`src/rtl/uart_rx_port_if.sv`:
```
// -----------------------------------------------------------------------------
// uart_rx_port_if
//   CPU-side byte interface of the UART receiver.
//   Signals:
//     uart_read_end   CPU -> port  one-cycle acknowledge: byte consumed
//     uart_read_byte  port -> CPU  last correctly framed byte
//     int0            port -> CPU  byte valid / interrupt request (level)
//     frame_err       port -> CPU  sticky: stop bit sampled low
//     overrun         port -> CPU  sticky: byte arrived while previous unread
//   Modports:
//     master  CPU side (drives the acknowledge)
//     slave   receiver side (drives byte and status)
// -----------------------------------------------------------------------------
interface uart_rx_port_if;
  logic       uart_read_end;
  logic [7:0] uart_read_byte;
  logic       int0;
  logic       frame_err;
  logic       overrun;

  modport master (
    output uart_read_end,
    input  uart_read_byte,
    input  int0,
    input  frame_err,
    input  overrun
  );

  modport slave (
    input  uart_read_end,
    output uart_read_byte,
    output int0,
    output frame_err,
    output overrun
  );
endinterface

```
`src/rtl/uart_rx_port.sv`:
```
// -----------------------------------------------------------------------------
// uart_rx_port
//   8N1 UART receiver (LSB first) with a one-byte holding register for the CPU.
//   A received byte is presented on uart_read_byte with int0 high until the CPU
//   acknowledges it with a one-cycle uart_read_end pulse.
//   Ports:
//     clk   in   system clock, rising edge
//     rst   in   synchronous reset, active low
//     rx    in   asynchronous serial line, idle high
//     cpu   slave modport of uart_rx_port_if (byte, int0, frame_err,
//           overrun out; uart_read_end in)
//   Parameters:
//     CLKS_PER_BIT  clk cycles per serial bit (>= 4)
//     SYNC_STAGES   flops in the rx synchroniser (>= 2)
// -----------------------------------------------------------------------------
module uart_rx_port #(
  parameter int CLKS_PER_BIT = 434,
  parameter int SYNC_STAGES  = 2
) (
  input  logic           clk,
  input  logic           rst,
  input  logic           rx,
  uart_rx_port_if.slave  cpu
);

  localparam int TW = $clog2(CLKS_PER_BIT);
  localparam logic [TW-1:0] TICK_HALF = TW'(CLKS_PER_BIT / 2 - 1);
  localparam logic [TW-1:0] TICK_LAST = TW'(CLKS_PER_BIT - 1);

  typedef enum logic [2:0] {
    ST_IDLE  = 3'd0,
    ST_START = 3'd1,
    ST_DATA  = 3'd2,
    ST_STOP  = 3'd3,
    ST_BREAK = 3'd4
  } state_t;

  logic [SYNC_STAGES-1:0] sync_q;
  logic                   rx_s;

  state_t        state_q,   state_d;
  logic [TW-1:0] tick_q,    tick_d;
  logic [2:0]    bit_cnt_q, bit_cnt_d;
  logic [7:0]    shift_q,   shift_d;
  logic          commit_s;
  logic          stop_bad_s;

  logic [7:0]    byte_q, byte_d;
  logic          int0_q, int0_d;
  logic          ferr_q, ferr_d;
  logic          ovr_q,  ovr_d;

  // rx input synchroniser; flops preset to the idle level so reset looks idle
  always_ff @(posedge clk) begin
    if (!rst) begin
      sync_q <= {SYNC_STAGES{1'b1}};
    end else begin
      sync_q <= {sync_q[SYNC_STAGES-2:0], rx};
    end
  end

  assign rx_s = sync_q[SYNC_STAGES-1];

  // receive state machine registers
  always_ff @(posedge clk) begin
    if (!rst) begin
      state_q   <= ST_IDLE;
      tick_q    <= '0;
      bit_cnt_q <= 3'd0;
      shift_q   <= 8'h00;
    end else begin
      state_q   <= state_d;
      tick_q    <= tick_d;
      bit_cnt_q <= bit_cnt_d;
      shift_q   <= shift_d;
    end
  end

  // next-state logic; the tick counter restarts at zero on every state entry
  always_comb begin
    state_d    = state_q;
    tick_d     = tick_q + TW'(1'b1);
    bit_cnt_d  = bit_cnt_q;
    shift_d    = shift_q;
    commit_s   = 1'b0;
    stop_bad_s = 1'b0;
    case (state_q)
      ST_IDLE: begin
        tick_d = '0;
        if (!rx_s) begin
          state_d = ST_START;
        end else begin
          state_d = ST_IDLE;
        end
      end
      ST_START: begin
        // re-check the line at mid start bit to reject short glitches
        if (tick_q == TICK_HALF) begin
          tick_d    = '0;
          bit_cnt_d = 3'd0;
          if (!rx_s) begin
            state_d = ST_DATA;
          end else begin
            state_d = ST_IDLE;
          end
        end else begin
          state_d = ST_START;
        end
      end
      ST_DATA: begin
        // sampling points are now mid-bit, a full bit period apart
        if (tick_q == TICK_LAST) begin
          tick_d    = '0;
          shift_d   = {rx_s, shift_q[7:1]};
          bit_cnt_d = bit_cnt_q + 3'd1;
          if (bit_cnt_q == 3'd7) begin
            state_d = ST_STOP;
          end else begin
            state_d = ST_DATA;
          end
        end else begin
          state_d = ST_DATA;
        end
      end
      ST_STOP: begin
        if (tick_q == TICK_LAST) begin
          tick_d = '0;
          if (rx_s) begin
            commit_s = 1'b1;
            state_d  = ST_IDLE;
          end else begin
            stop_bad_s = 1'b1;
            state_d    = ST_BREAK;
          end
        end else begin
          state_d = ST_STOP;
        end
      end
      ST_BREAK: begin
        // a line held low must return high before a new start bit counts
        tick_d = '0;
        if (rx_s) begin
          state_d = ST_IDLE;
        end else begin
          state_d = ST_BREAK;
        end
      end
      default: begin
        state_d   = ST_IDLE;
        tick_d    = '0;
        bit_cnt_d = 3'd0;
      end
    endcase
  end

  // holding register and status update; a set condition wins over the ack
  always_comb begin
    byte_d = byte_q;
    int0_d = int0_q;
    ferr_d = ferr_q;
    ovr_d  = ovr_q;
    if (cpu.uart_read_end) begin
      int0_d = 1'b0;
      ferr_d = 1'b0;
      ovr_d  = 1'b0;
    end else begin
      int0_d = int0_q;
    end
    if (commit_s) begin
      // an unread byte is kept; the newcomer is dropped and flagged
      if (int0_q && !cpu.uart_read_end) begin
        ovr_d = 1'b1;
      end else begin
        byte_d = shift_q;
        int0_d = 1'b1;
      end
    end else begin
      byte_d = byte_d;
    end
    if (stop_bad_s) begin
      ferr_d = 1'b1;
    end else begin
      ferr_d = ferr_d;
    end
  end

  // CPU-visible output registers
  always_ff @(posedge clk) begin
    if (!rst) begin
      byte_q <= 8'h00;
      int0_q <= 1'b0;
      ferr_q <= 1'b0;
      ovr_q  <= 1'b0;
    end else begin
      byte_q <= byte_d;
      int0_q <= int0_d;
      ferr_q <= ferr_d;
      ovr_q  <= ovr_d;
    end
  end

  assign cpu.uart_read_byte = byte_q;
  assign cpu.int0           = int0_q;
  assign cpu.frame_err      = ferr_q;
  assign cpu.overrun        = ovr_q;

endmodule

```
`src/flat_wrapper.sv`:
```
// flat-port wrapper written by rule: the top's interface ports become plain ports
module uart_rx_port_flat 
#(
  parameter int CLKS_PER_BIT = 434,
  parameter int SYNC_STAGES  = 2
)
  (clk, rst, rx, cpu_uart_read_end, cpu_uart_read_byte, cpu_int0, cpu_frame_err, cpu_overrun);
  uart_rx_port_if cpu_i ();
  input  logic clk;
  input  logic rst;
  input  logic rx;
  input wire logic [$bits(cpu_i.uart_read_end)-1:0] cpu_uart_read_end;
  output wire logic [$bits(cpu_i.uart_read_byte)-1:0] cpu_uart_read_byte;
  output wire logic [$bits(cpu_i.int0)-1:0] cpu_int0;
  output wire logic [$bits(cpu_i.frame_err)-1:0] cpu_frame_err;
  output wire logic [$bits(cpu_i.overrun)-1:0] cpu_overrun;
  assign cpu_i.uart_read_end = cpu_uart_read_end;
  assign cpu_uart_read_byte = cpu_i.uart_read_byte;
  assign cpu_int0 = cpu_i.int0;
  assign cpu_frame_err = cpu_i.frame_err;
  assign cpu_overrun = cpu_i.overrun;
  uart_rx_port #(.CLKS_PER_BIT(CLKS_PER_BIT), .SYNC_STAGES(SYNC_STAGES)) u_core (.clk(clk), .rst(rst), .rx(rx), .cpu(cpu_i));
endmodule
```
`config.mk`:
```
export PLATFORM = asap7
export DESIGN_NAME = uart_rx_port_flat
export DESIGN_NICKNAME = d
export VERILOG_FILES = /design/src/rtl/uart_rx_port_if.sv /design/src/rtl/uart_rx_port.sv /design/src/flat_wrapper.sv
export SDC_FILE = /design/constraint.sdc
export NUM_CORES = 1
export LEC_CHECK = 0
export ABC_AREA = 1
export BUFFER_PORTS_ARGS = -buffer_cell BUFx2_ASAP7_75t_R
export CORE_ASPECT_RATIO = 1.2
export CORE_MARGIN = 1
export CORE_UTILIZATION = 50
export CORNER = TC
export CTS_CLUSTER_DIAMETER = 40
export DETAILED_ROUTE_END_ITERATION = 7
export MAX_ROUTING_LAYER = M5
export PLACE_DENSITY = 0.7
export SETUP_SLACK_MARGIN = 50.0
export SYNTH_ARGS = -nofsm -noshare
export SYNTH_HDL_FRONTEND = slang
export SYNTH_SLANG_ARGS = --single-unit
```
`constraint.sdc`:
```
# times in ps, capacitances in fF
create_clock -name clk -period 460 [get_ports clk]
set_clock_uncertainty 10 [all_clocks]
set_input_delay 138 -clock clk [delete_from_list [all_inputs] [get_ports clk]]
set_output_delay 138 -clock clk [all_outputs]
set_load 1 [all_outputs]
```
==> run_results.csv, run 1 <==
group,metric,value,unit
setup_path,crit_fanout,16,
global_routing,grt_first_pass_wirelength,719,um
clock_tree,postCtsSetupRepairBufs,0,
clock_tree,clk_latency,53,ps
global_routing,grt_max_degree,19,
routing,ant_nets,0,
floorplan,floorplan.die_area,91.5,um2
cells_and_area,syn2layout_area_growth,11.3,%
sta,final-max-slew-violation-count,0,
global_routing,gr-total-overflow,0,
cells_and_area,n_antenna_cell,0,
place,place_inst,301,
pwr,p_leak,0.0277,uW
floorplan,pin_count,15,
clock_tree,numClockSinks,36,
clock_tree,ctsRootBufferMaster,"BUFx2",
place,portBuffers,14,
sta,period_needed,314,ps
logic_synthesis,ys_seq_area_share,36.8,%
cells_and_area,final_nets,252,
global_routing,grt_util_all_layers,7.68,%
setup_path,critPathRequiredTime,489,ps
routing,wirelength,397,um
setup_path,cp_cell_sequence,"AND2x2 > NAND3x2 > NOR2x2 > NAND2x1 > AND2x2 > OA21x2",
routing,wl_per_cell,1.28,um
cells_and_area,mostFrequentLayoutCells,"INVx1, DFFHQNx1, NOR2x1",
cells_and_area,final_common_cell,"INVx1",
setup_path,crit_top_cell,"AND2x2",
floorplan,initial_core_util,51.4,%
worst_hold_path,min_path_type,"reg2reg",
setup_path,critPathCaptureType,"flip-flop",
floorplan,die_h,10.3,um
clock_tree,clkTransAtPathRegs,34,ps
routing,route.detailed.drc,0,
floorplan,fp.dieW,8.90,um
setup_path,start_kind,"flip-flop",
logic_synthesis,synth-seq-cells,36,
cells_and_area,drive_above_1_share,24.5,%
clock_tree,clockBufferDepth,2,
pwr,peakVddDrop,0.00185,V
sta,worst_pin_slew,170,ps
floorplan,rows,30,
routing,vias,1737,
setup_path,max_stage_delay,77,ps
global_routing,first_global_vias,1679,
run_status,status,"finished, final reports clean",
routing,drtIter0Drc,18,
sta,hold_viol,0,
logic_synthesis,synth_area_per_cell,0.124,um2
cells_and_area,final_cells,309,
setup_path,worst_path_max_delay_cell,"DFFHQNx1",
logic_synthesis,synth_area,28.6,um2
setup_path,worstSetupPathType,"reg2reg",
sta,setup_viol,0,
setup_path,crit_family,"simple AND/OR/NAND/NOR gates",
place,dp_hpwl,310,um
logic_synthesis,synth_nets,235,
logic_synthesis,yosysWarnings,1,
logic_synthesis,synth_cell_types,22,
clock_tree,numCtsBuffers,5,
sta,layout_setup_ws,146,ps
job,maxCapViolCount,0,
sta,max_freq,3190,MHz
cells_and_area,num-fill-cells,311,
routing,routed_via_density,5.62,
place,globalplace.congestion,0.553,
setup_path,worst_ep_arrival_time,343,ps
clock_tree,post_cts_resized,0,
cells_and_area,utilization,57.2,%
place,dp_slack,140,ps
pwr,p_per_area,5110,nW/um2
setup_path,path_buf_inv,0,
clock_tree,ctsHtreeMaxLevel,2,
clock_tree,cts_tree,"built",
pwr,p_total,162,uW
routing,dr.pass1.iters,2,
sta,setup_tns,0,ps
clock_tree,cts-hold-fix-buffers,0,
floorplan,core_area,55.5,um2
sta,rsz0062_at_grt,"false",
sta,fin_crit_sh,68.2,%
logic_synthesis,syn_inst,231,
sta,maxSlewHeadroom,46.9,%
cells by family after synthesis:
logic type / count (synthesis) / synth area share, %
flip-flops: 36 / 36.8
AND/OR/NAND/NOR: 93 / 34.4
XOR/XNOR: 4 / 2.25
buffers and inverters: 50 / 8.88
AO/OA/AOI/OAI: 48 / 17.8
metal layers:
layer | routed length (um) | share of wire, % | GRT usage [%] | vias up
M4 | 24 | 6.0 | 2.01 | 13
M5 | 8 | 2.0 | 1.55 | 0
M7 | 0 | 0 | - | -
M1 | - | - | - | 760
M2 | 174 | 44 | 14.0 | 913
M3 | 189 | 48 | 11.2 | 51
M6 | 0 | 0 | - | 0
flip-flops by register name (all words and copies together), names as in the netlist:
signal and flops:
u_core.sync_q 2, u_core.cpu.overrun 1, u_core.cpu.int0 1, u_core.cpu.frame_err 1, u_core.cpu.uart_read_byte 8, u_core.tick_q 9, u_core.state_q 3, u_core.shift_q 8
u_core.bit_cnt_q 3
power by group:
part / leakage (uW) / total [uW] / switching, uW / internal, uW
sequential: 0.00788 / 92.6 / 0.397 / 92.2
combinational: 0.0188 / 5.52 / 3.91 / 1.59
clock: 0.00109 / 64.3 / 31.1 / 33.1
total: 0.0277 / 162 / 35.4 / 127
worst register-to-register path: cells and delay by family, from the launching register on:
| family | cells | stage delay (ps) |
|---|---|---|
| AOI/OAI and AO/OA | 1 | 22 |
| DFF | 1 | 77 |
| and+or+nand+nor | 5 | 192 |
layout make-up:
| cell class | count | area (um2) | share of cell area, % |
|---|---|---|---|
| flip-flops and latches | 36 | 10.5 | 33.0 |
| clock buffers | 8 | 0.889 | 2.80 |
| well taps | 60 | 1.75 | 5.50 |
| repair buffers | 15 | 1.11 | 3.48 |
| inverters | 45 | 2.03 | 6.37 |
| multi-input cells | 145 | 15.5 | 48.8 |
path summary, 6_finish.rpt:
| path | startpoint | endpoint | slack [ps] | cells after the start |
|---|---|---|---|---|
| max | u_core.tick_q[3]$_SDFF_PN0_ | u_core.shift_q[3]$_SDFFE_PN0P_ | 146 | 6 |
| min | u_core.sync_q[0]$_SDFF_PN1_ | u_core.sync_q[1]$_SDFF_PN1_ | 35 | 1 |
| max reg2reg | u_core.tick_q[3]$_SDFF_PN0_ | u_core.shift_q[3]$_SDFFE_PN0P_ | 146 | 6 |
| min reg2reg | u_core.sync_q[0]$_SDFF_PN1_ | u_core.sync_q[1]$_SDFF_PN1_ | 35 | 1 |
stage by stage:
step                hold WS [ps]  cell area [um2]
global route                35.3             31.8
floorplan                   35.7             28.6
finish                      35.1             31.8
global placement            37.4             30.9
detailed placement          36.1             30.9
CTS                         35.1             31.8
Yosys cell counts (all sizes together):
library cell / instances / area, um2
INV: 45 / 2.03
DFFHQN: 36 / 10.5
NOR2: 26 / 2.39
NAND2: 18 / 1.57
AOI21: 17 / 1.98
NAND3: 14 / 2.38
AND2: 13 / 1.14
AO21: 12 / 1.05
OA21: 12 / 1.22
AND3: 8 / 0.700
OAI21: 7 / 0.816
BUF: 5 / 0.510
NOR3: 5 / 0.802
OR3: 4 / 0.350
OR4: 3 / 0.306
XOR2: 3 / 0.481
OR2: 2 / 0.175
XNOR2: 1 / 0.160
(Power assumes the default switching activity.)
==> run 2, diff against run 1 <==
clock period = 320 ps   (was 460 ps; I/O delays follow)
==> run_results.csv, run 2 (synthesis results as in run 1) <==
group,metric,value,unit
place,globalplace.congestion,0.525,
setup_path,start_kind,"flip-flop",
routing,route.detailed.drc,0,
routing,wl_per_cell,1.30,um
clock_tree,numCtsBuffers,5,
cells_and_area,final_common_cell,"INVx1",
floorplan,pin_count,15,
sta,setup_tns,0,ps
sta,maxSlewHeadroom,81.4,%
worst_hold_path,min_path_type,"reg2reg",
cells_and_area,largest_reg_flops,9,
place,dp_hpwl,304,um
pwr,p_seq_share,53.3,%
pwr,peakVddDrop,0.00183,V
clock_tree,ctsRootBufferMaster,"BUFx2",
clock_tree,numClockSinks,36,
setup_path,worstSetupPathType,"reg2reg",
pwr,p_leak,0.0307,uW
sta,fin_crit_sh,83.2,%
job,maxCapViolCount,0,
floorplan,initial_core_util,51.4,%
cells_and_area,final_cells,320,
clock_tree,clockBufferDepth,2,
setup_path,cp_cell_sequence,"INVx2 > NOR2x1 > NAND3x1 > NOR3x1 > BUFx4f > AO21x1 > AOI21x1",
setup_path,reg2reg_slack,54,ps
sta,worst_pin_slew,59.5,ps
setup_path,critPathRequiredTime,350,ps
routing,drtIter0Drc,14,
sta,final-max-slew-violation-count,0,
worst_hold_path,whs_endpoint,"u_core.sync_q[1]$_SDFF_PN1_",
cells_and_area,mostFrequentLayoutCells,"INVx1, DFFHQNx1, NOR2x1",
pwr,power_frac_comb,3.2,%
floorplan,floorplan.die_area,91.5,um2
floorplan,die_h,10.3,um
setup_path,worst_ep_arrival_time,296,ps
global_routing,grt_max_degree,19,
clock_tree,cts_tree,"built",
clock_tree,clk_latency,53,ps
routing,wirelength,415,um
worst_hold_path,worstHoldStart,"u_core.sync_q[0]$_SDFF_PN1_",
setup_path,path_buf_inv,2,
place,place_inst,303,
place,portBuffers,14,
run_status,status,"finished, final reports clean",
floorplan,core_area,55.5,um2
pwr,power.net_switching,53.8,uW
global_routing,gr-total-overflow,0,
cells_and_area,top_register,"u_core.tick_q",
sta,period_needed,266,ps
clock_tree,ctsHtreeMaxLevel,2,
global_routing,grt_first_pass_wirelength,721,um
pwr,switching_share,21.5,%
sta,whs,35.2,ps
cells_and_area,drive_above_1_share,28.1,%
clock_tree,cts-hold-fix-buffers,0,
sta,rsz0062_at_grt,"true",
global_routing,first_global_vias,1724,
cells_and_area,syn2layout_area_growth,16.3,%
routing,vias,1794,
cells_and_area,final_nets,263,
sta,max_freq,3760,MHz
setup_path,crit_family,"simple AND/OR/NAND/NOR gates",
clock_tree,clkTransAtPathRegs,38,ps
setup_path,rr_endpoint,"u_core.cpu.uart_read_byte[4]$_SDFFE_PN0P_",
setup_path,r2r_cells,7,
worst_hold_path,holdPathStages,1,
cells_and_area,n_antenna_cell,0,
floorplan,fp.dieW,8.90,um
pwr,p_per_area,7520,nW/um2
routing,routed_via_density,5.61,
setup_path,max_stage_delay,71,ps
routing,ant_nets,0,
global_routing,grt_util_all_layers,7.85,%
floorplan,rows,30,
setup_path,worst_path_max_delay_cell,"DFFHQNx1",
routing,dr.pass1.iters,2,
setup_path,reg2reg_from,"u_core.state_q[2]$_SDFF_PN0_",
setup_path,crit_fanout,18,
sta,hold_viol,0,
pwr,p_int,196,uW
setup_path,critPathCaptureType,"flip-flop",
setup_path,critical_path_depth,7,
sta,setup_viol,0,
pwr,clock_power_share,43.5,%
==> run 2: cell count changes in the layout (fill, tap and decap cells not counted), sizes merged <==
cell | before | now
INV | 45 | 46
NAND2 | 18 | 19
BUF | 23 | 32
==> run 2: per-stage QoR <==
step                total power [uW]  instance area, um2  utilization [%]  setup WS [ps]
floorplan                        145                28.6                -           58.8
global placement                 147                31.1             56.1           48.3
detailed placement               147                31.1             56.1           46.5
CTS                              251                33.0             59.3           53.9
global route                     255                33.2             59.8           49.1
finish                           250                33.2             59.8           53.9
==> run 2: how the worst max path moves through the flow <==
stage,from,slack [ps],to
after floorplan,u_core.tick_q[3]$_SDFF_PN0_,59,u_core.shift_q[5]$_SDFFE_PN0P_
after global placement,u_core.tick_q[3]$_SDFF_PN0_,48,u_core.shift_q[4]$_SDFFE_PN0P_
after detailed placement,u_core.tick_q[3]$_SDFF_PN0_,46,u_core.shift_q[4]$_SDFFE_PN0P_
after CTS,u_core.tick_q[8]$_SDFF_PN0_,54,u_core.shift_q[0]$_SDFFE_PN0P_
after global routing,u_core.state_q[0]$_SDFF_PN0_,49,u_core.tick_q[0]$_SDFF_PN0_
final,u_core.state_q[2]$_SDFF_PN0_,54,u_core.cpu.uart_read_byte[4]$_SDFFE_PN0P_
==> run 2: metal layers <==
layer / up-vias / global-route usage [%] / wire (um)
M6: 0 / - / 0
M7: - / - / 0
M4: 10 / 2.14 / 29
M3: 52 / 11.8 / 203
M5: 0 / 1.91 / 9
M1: 783 / - / -
M2: 949 / 13.5 / 172
==> run 2: area by class of cell <==
| cell class | count | area (um2) |
|---|---|---|
| Multi-Input combinational cell | 146 | 15.8 |
| Tap cell | 60 | 1.75 |
| Timing Repair Buffer | 25 | 2.07 |
| Clock buffer | 7 | 1.01 |
| Clock inverter | 1 | 0.0729 |
| Sequential cell | 36 | 10.5 |
| Inverter | 45 | 2.03 |
| Fill cell | 292 | 22.3 |
==> run 2: power groups by stage <==
stage,combinational (uW),clock [uW],sequential (uW)
global route,8.44,114,133
floorplan,6.31,0,139
CTS,8.12,110,133
finish,8.04,109,133
global placement,8.05,0,139
detailed placement,8.01,0,139
==> run 2: worst register-to-register path: cells and delay by family (launching register included) <==
kind,cells,stage delay (ps)
buffers and inverters,2,52
flip-flops,1,71
AND/OR/NAND/NOR,3,72
AO/OA/AOI/OAI,2,49
==> run 2: repair_timing <==
| item | in CTS | in global routing |
|---|---|---|
| setup endpoints to repair | 15 | 12 |
| setup buffers | 6 | 2 |
| cloned | 1 | 0 |
| resized for setup | 1 | 2 |
| pin swaps | 2 | 0 |
| endpoints found under the hold margin | 0 | 0 |
==> run 3, diff against run 2 <==
clock period = 280 ps   (was 320 ps; I/O delays follow)
==> run_results.csv, run 3 (synthesis results as in run 1) <==
group,metric,value,unit
sta,rsz0062_at_grt,"true",
clock_tree,clkTransAtPathRegs,38,ps
setup_path,crit_top_cell,"AND2x2",
cells_and_area,finalInstanceArea,39.5,um2
floorplan,initial_core_util,51.4,%
cells_and_area,top_register,"u_core.tick_q",
sta,worst_pin_slew,63.0,ps
pwr,p_per_area,7300,nW/um2
place,dp_hpwl,316,um
sta,period_needed,245,ps
place,portBuffers,14,
cells_and_area,final_nets,311,
sta,maxSlewHeadroom,80.3,%
setup_path,worstSetupPathType,"reg2reg",
sta,max_freq,4080,MHz
pwr,p_total,288,uW
pwr,switching_share,21.5,%
sta,setup_viol,0,
setup_path,cp_cell_sequence,"AND2x2 > NAND3x2 > NOR2x2 > NAND2x2 > AND2x2 > OA21x2",
sta,fin_crit_sh,87.5,%
floorplan,rows,30,
pwr,peakVddDrop,0.00321,V
sta,hold_viol,0,
cells_and_area,drive_above_1_share,46.4,%
pwr,p_leak,0.0449,uW
routing,dr.pass1.iters,3,
pwr,clock_power_share,43.0,%
routing,drtIter0Drc,18,
global_routing,grt_util_all_layers,9.00,%
place,globalplace.congestion,0.546,
cells_and_area,num-fill-cells,274,
clock_tree,ctsRootBufferMaster,"BUFx2",
global_routing,gr-total-overflow,0,
routing,routed_via_density,5.54,
setup_path,path_buf_inv,0,
setup_path,worst_path_max_delay_cell,"DFFHQNx1",
clock_tree,clk_latency,54,ps
global_routing,grt_max_degree,17,
global_routing,first_global_vias,1977,
floorplan,die_h,10.3,um
floorplan,core_area,55.5,um2
setup_path,crit_fanout,8,
routing,wl_per_cell,1.37,um
pwr,power_frac_comb,4.3,%
place,dp_slack,13.6,ps
pwr,p_int,226,uW
pwr,p_seq_share,52.7,%
floorplan,pin_count,15,
setup_path,max_stage_delay,62,ps
setup_path,worst_ep_arrival_time,275,ps
clock_tree,numClockSinks,36,
cells_and_area,final_common_cell,"BUFx3",
pwr,power.net_switching,62.1,uW
sta,setup_tns,0,ps
cells_and_area,syn2layout_area_growth,38.3,%
job,maxCapViolCount,0,
routing,route.detailed.drc,0,
cells_and_area,mostFrequentLayoutCells,"BUFx3, DFFHQNx1, INVx1",
routing,vias,2037,
run_status,status,"finished, final reports clean",
cells_and_area,largest_reg_flops,9,
routing,ant_nets,0,
setup_path,critPathCaptureType,"flip-flop",
routing,wirelength,505,um
worst_hold_path,min_path_type,"reg2reg",
cells_and_area,final_cells,368,
floorplan,floorplan.die_area,91.5,um2
clock_tree,ctsHtreeMaxLevel,2,
floorplan,fp.dieW,8.90,um
clock_tree,numCtsBuffers,5,
cells_and_area,n_antenna_cell,0,
clock_tree,clockBufferDepth,2,
sta,final-max-slew-violation-count,0,
place,place_inst,315,
place,detailed_place.area,32.3,um2
global_routing,grt_first_pass_wirelength,831,um
sta,layout_setup_ws,35.1,ps
setup_path,crit_family,"simple AND/OR/NAND/NOR gates",
setup_path,start_kind,"flip-flop",
clock_tree,cts_tree,"built",
setup_path,critPathRequiredTime,310,ps
## run 3: changes by cell type in the layout (fill, tap and decap cells not counted), sizes merged
cell,delta
BUF,+48
## run 3: path summary, 6_finish.rpt
kind	from	slack, ps	cells after the start	end
min	u_core.sync_q[0]$_SDFF_PN1_	31	1	u_core.sync_q[1]$_SDFF_PN1_
max reg2reg	u_core.tick_q[6]$_SDFF_PN0_	35	6	u_core.shift_q[6]$_SDFFE_PN0P_
max	u_core.tick_q[6]$_SDFF_PN0_	35	6	u_core.shift_q[6]$_SDFFE_PN0P_
min reg2reg	u_core.sync_q[0]$_SDFF_PN1_	31	1	u_core.sync_q[1]$_SDFF_PN1_
## run 3: power groups by stage
stage	registers [uW]	clock network, uW	logic (uW)
6_report	152	124	12.5
5_1_grt	152	129	13.0
4_1_cts	152	125	11.3
3_5_place_dp	159	0	10.1
3_3_place_gp	159	0	10.2
2_1_floorplan	159	0	7.19
## run 3: area by class of cell
cell class | count | area, um2 | area share, %
multi-input cells | 146 | 17.0 | 42.9
flip-flops and latches | 36 | 10.5 | 26.6
repair buffers | 73 | 7.04 | 17.8
inverters | 45 | 2.17 | 5.50
well taps | 60 | 1.75 | 4.43
clock buffers | 7 | 1.01 | 2.55
clock inverters | 1 | 0.0729 | 0.185
## run 3: routing by layer
metal / wire length, um / vias to the layer above / part of all wire, % / global-route usage, %
M7: 0 / - / 0 / -
M2: 206 / 1099 / 41 / 15.6
M4: 28 / 8 / 5.5 / 2.01
M5: 7 / 0 / 1.4 / 1.69
M1: - / 876 / - / -
M6: 0 / 0 / 0 / -
M3: 262 / 54 / 52 / 14.1
## run 3: repair_timing
| action | 4_1_cts | 5_1_grt |
|---|---|---|
| setup buffers | 34 | 9 |
| endpoints found under the setup margin | 45 | 44 |
| hold buffers | 0 | 0 |
| resized for setup | 37 | 11 |
| pin swaps | 27 | 14 |
| cloned | 2 | 0 |
## run 3: per-stage QoR
stage | hold slack [ps] | utilization (%)
finish | 31.0 | 71.1
global route | 31.2 | 71.1
CTS | 31.5 | 68.6
detailed placement | 36.3 | 58.1
global placement | 36.2 | 58.1
floorplan | 35.7 | -
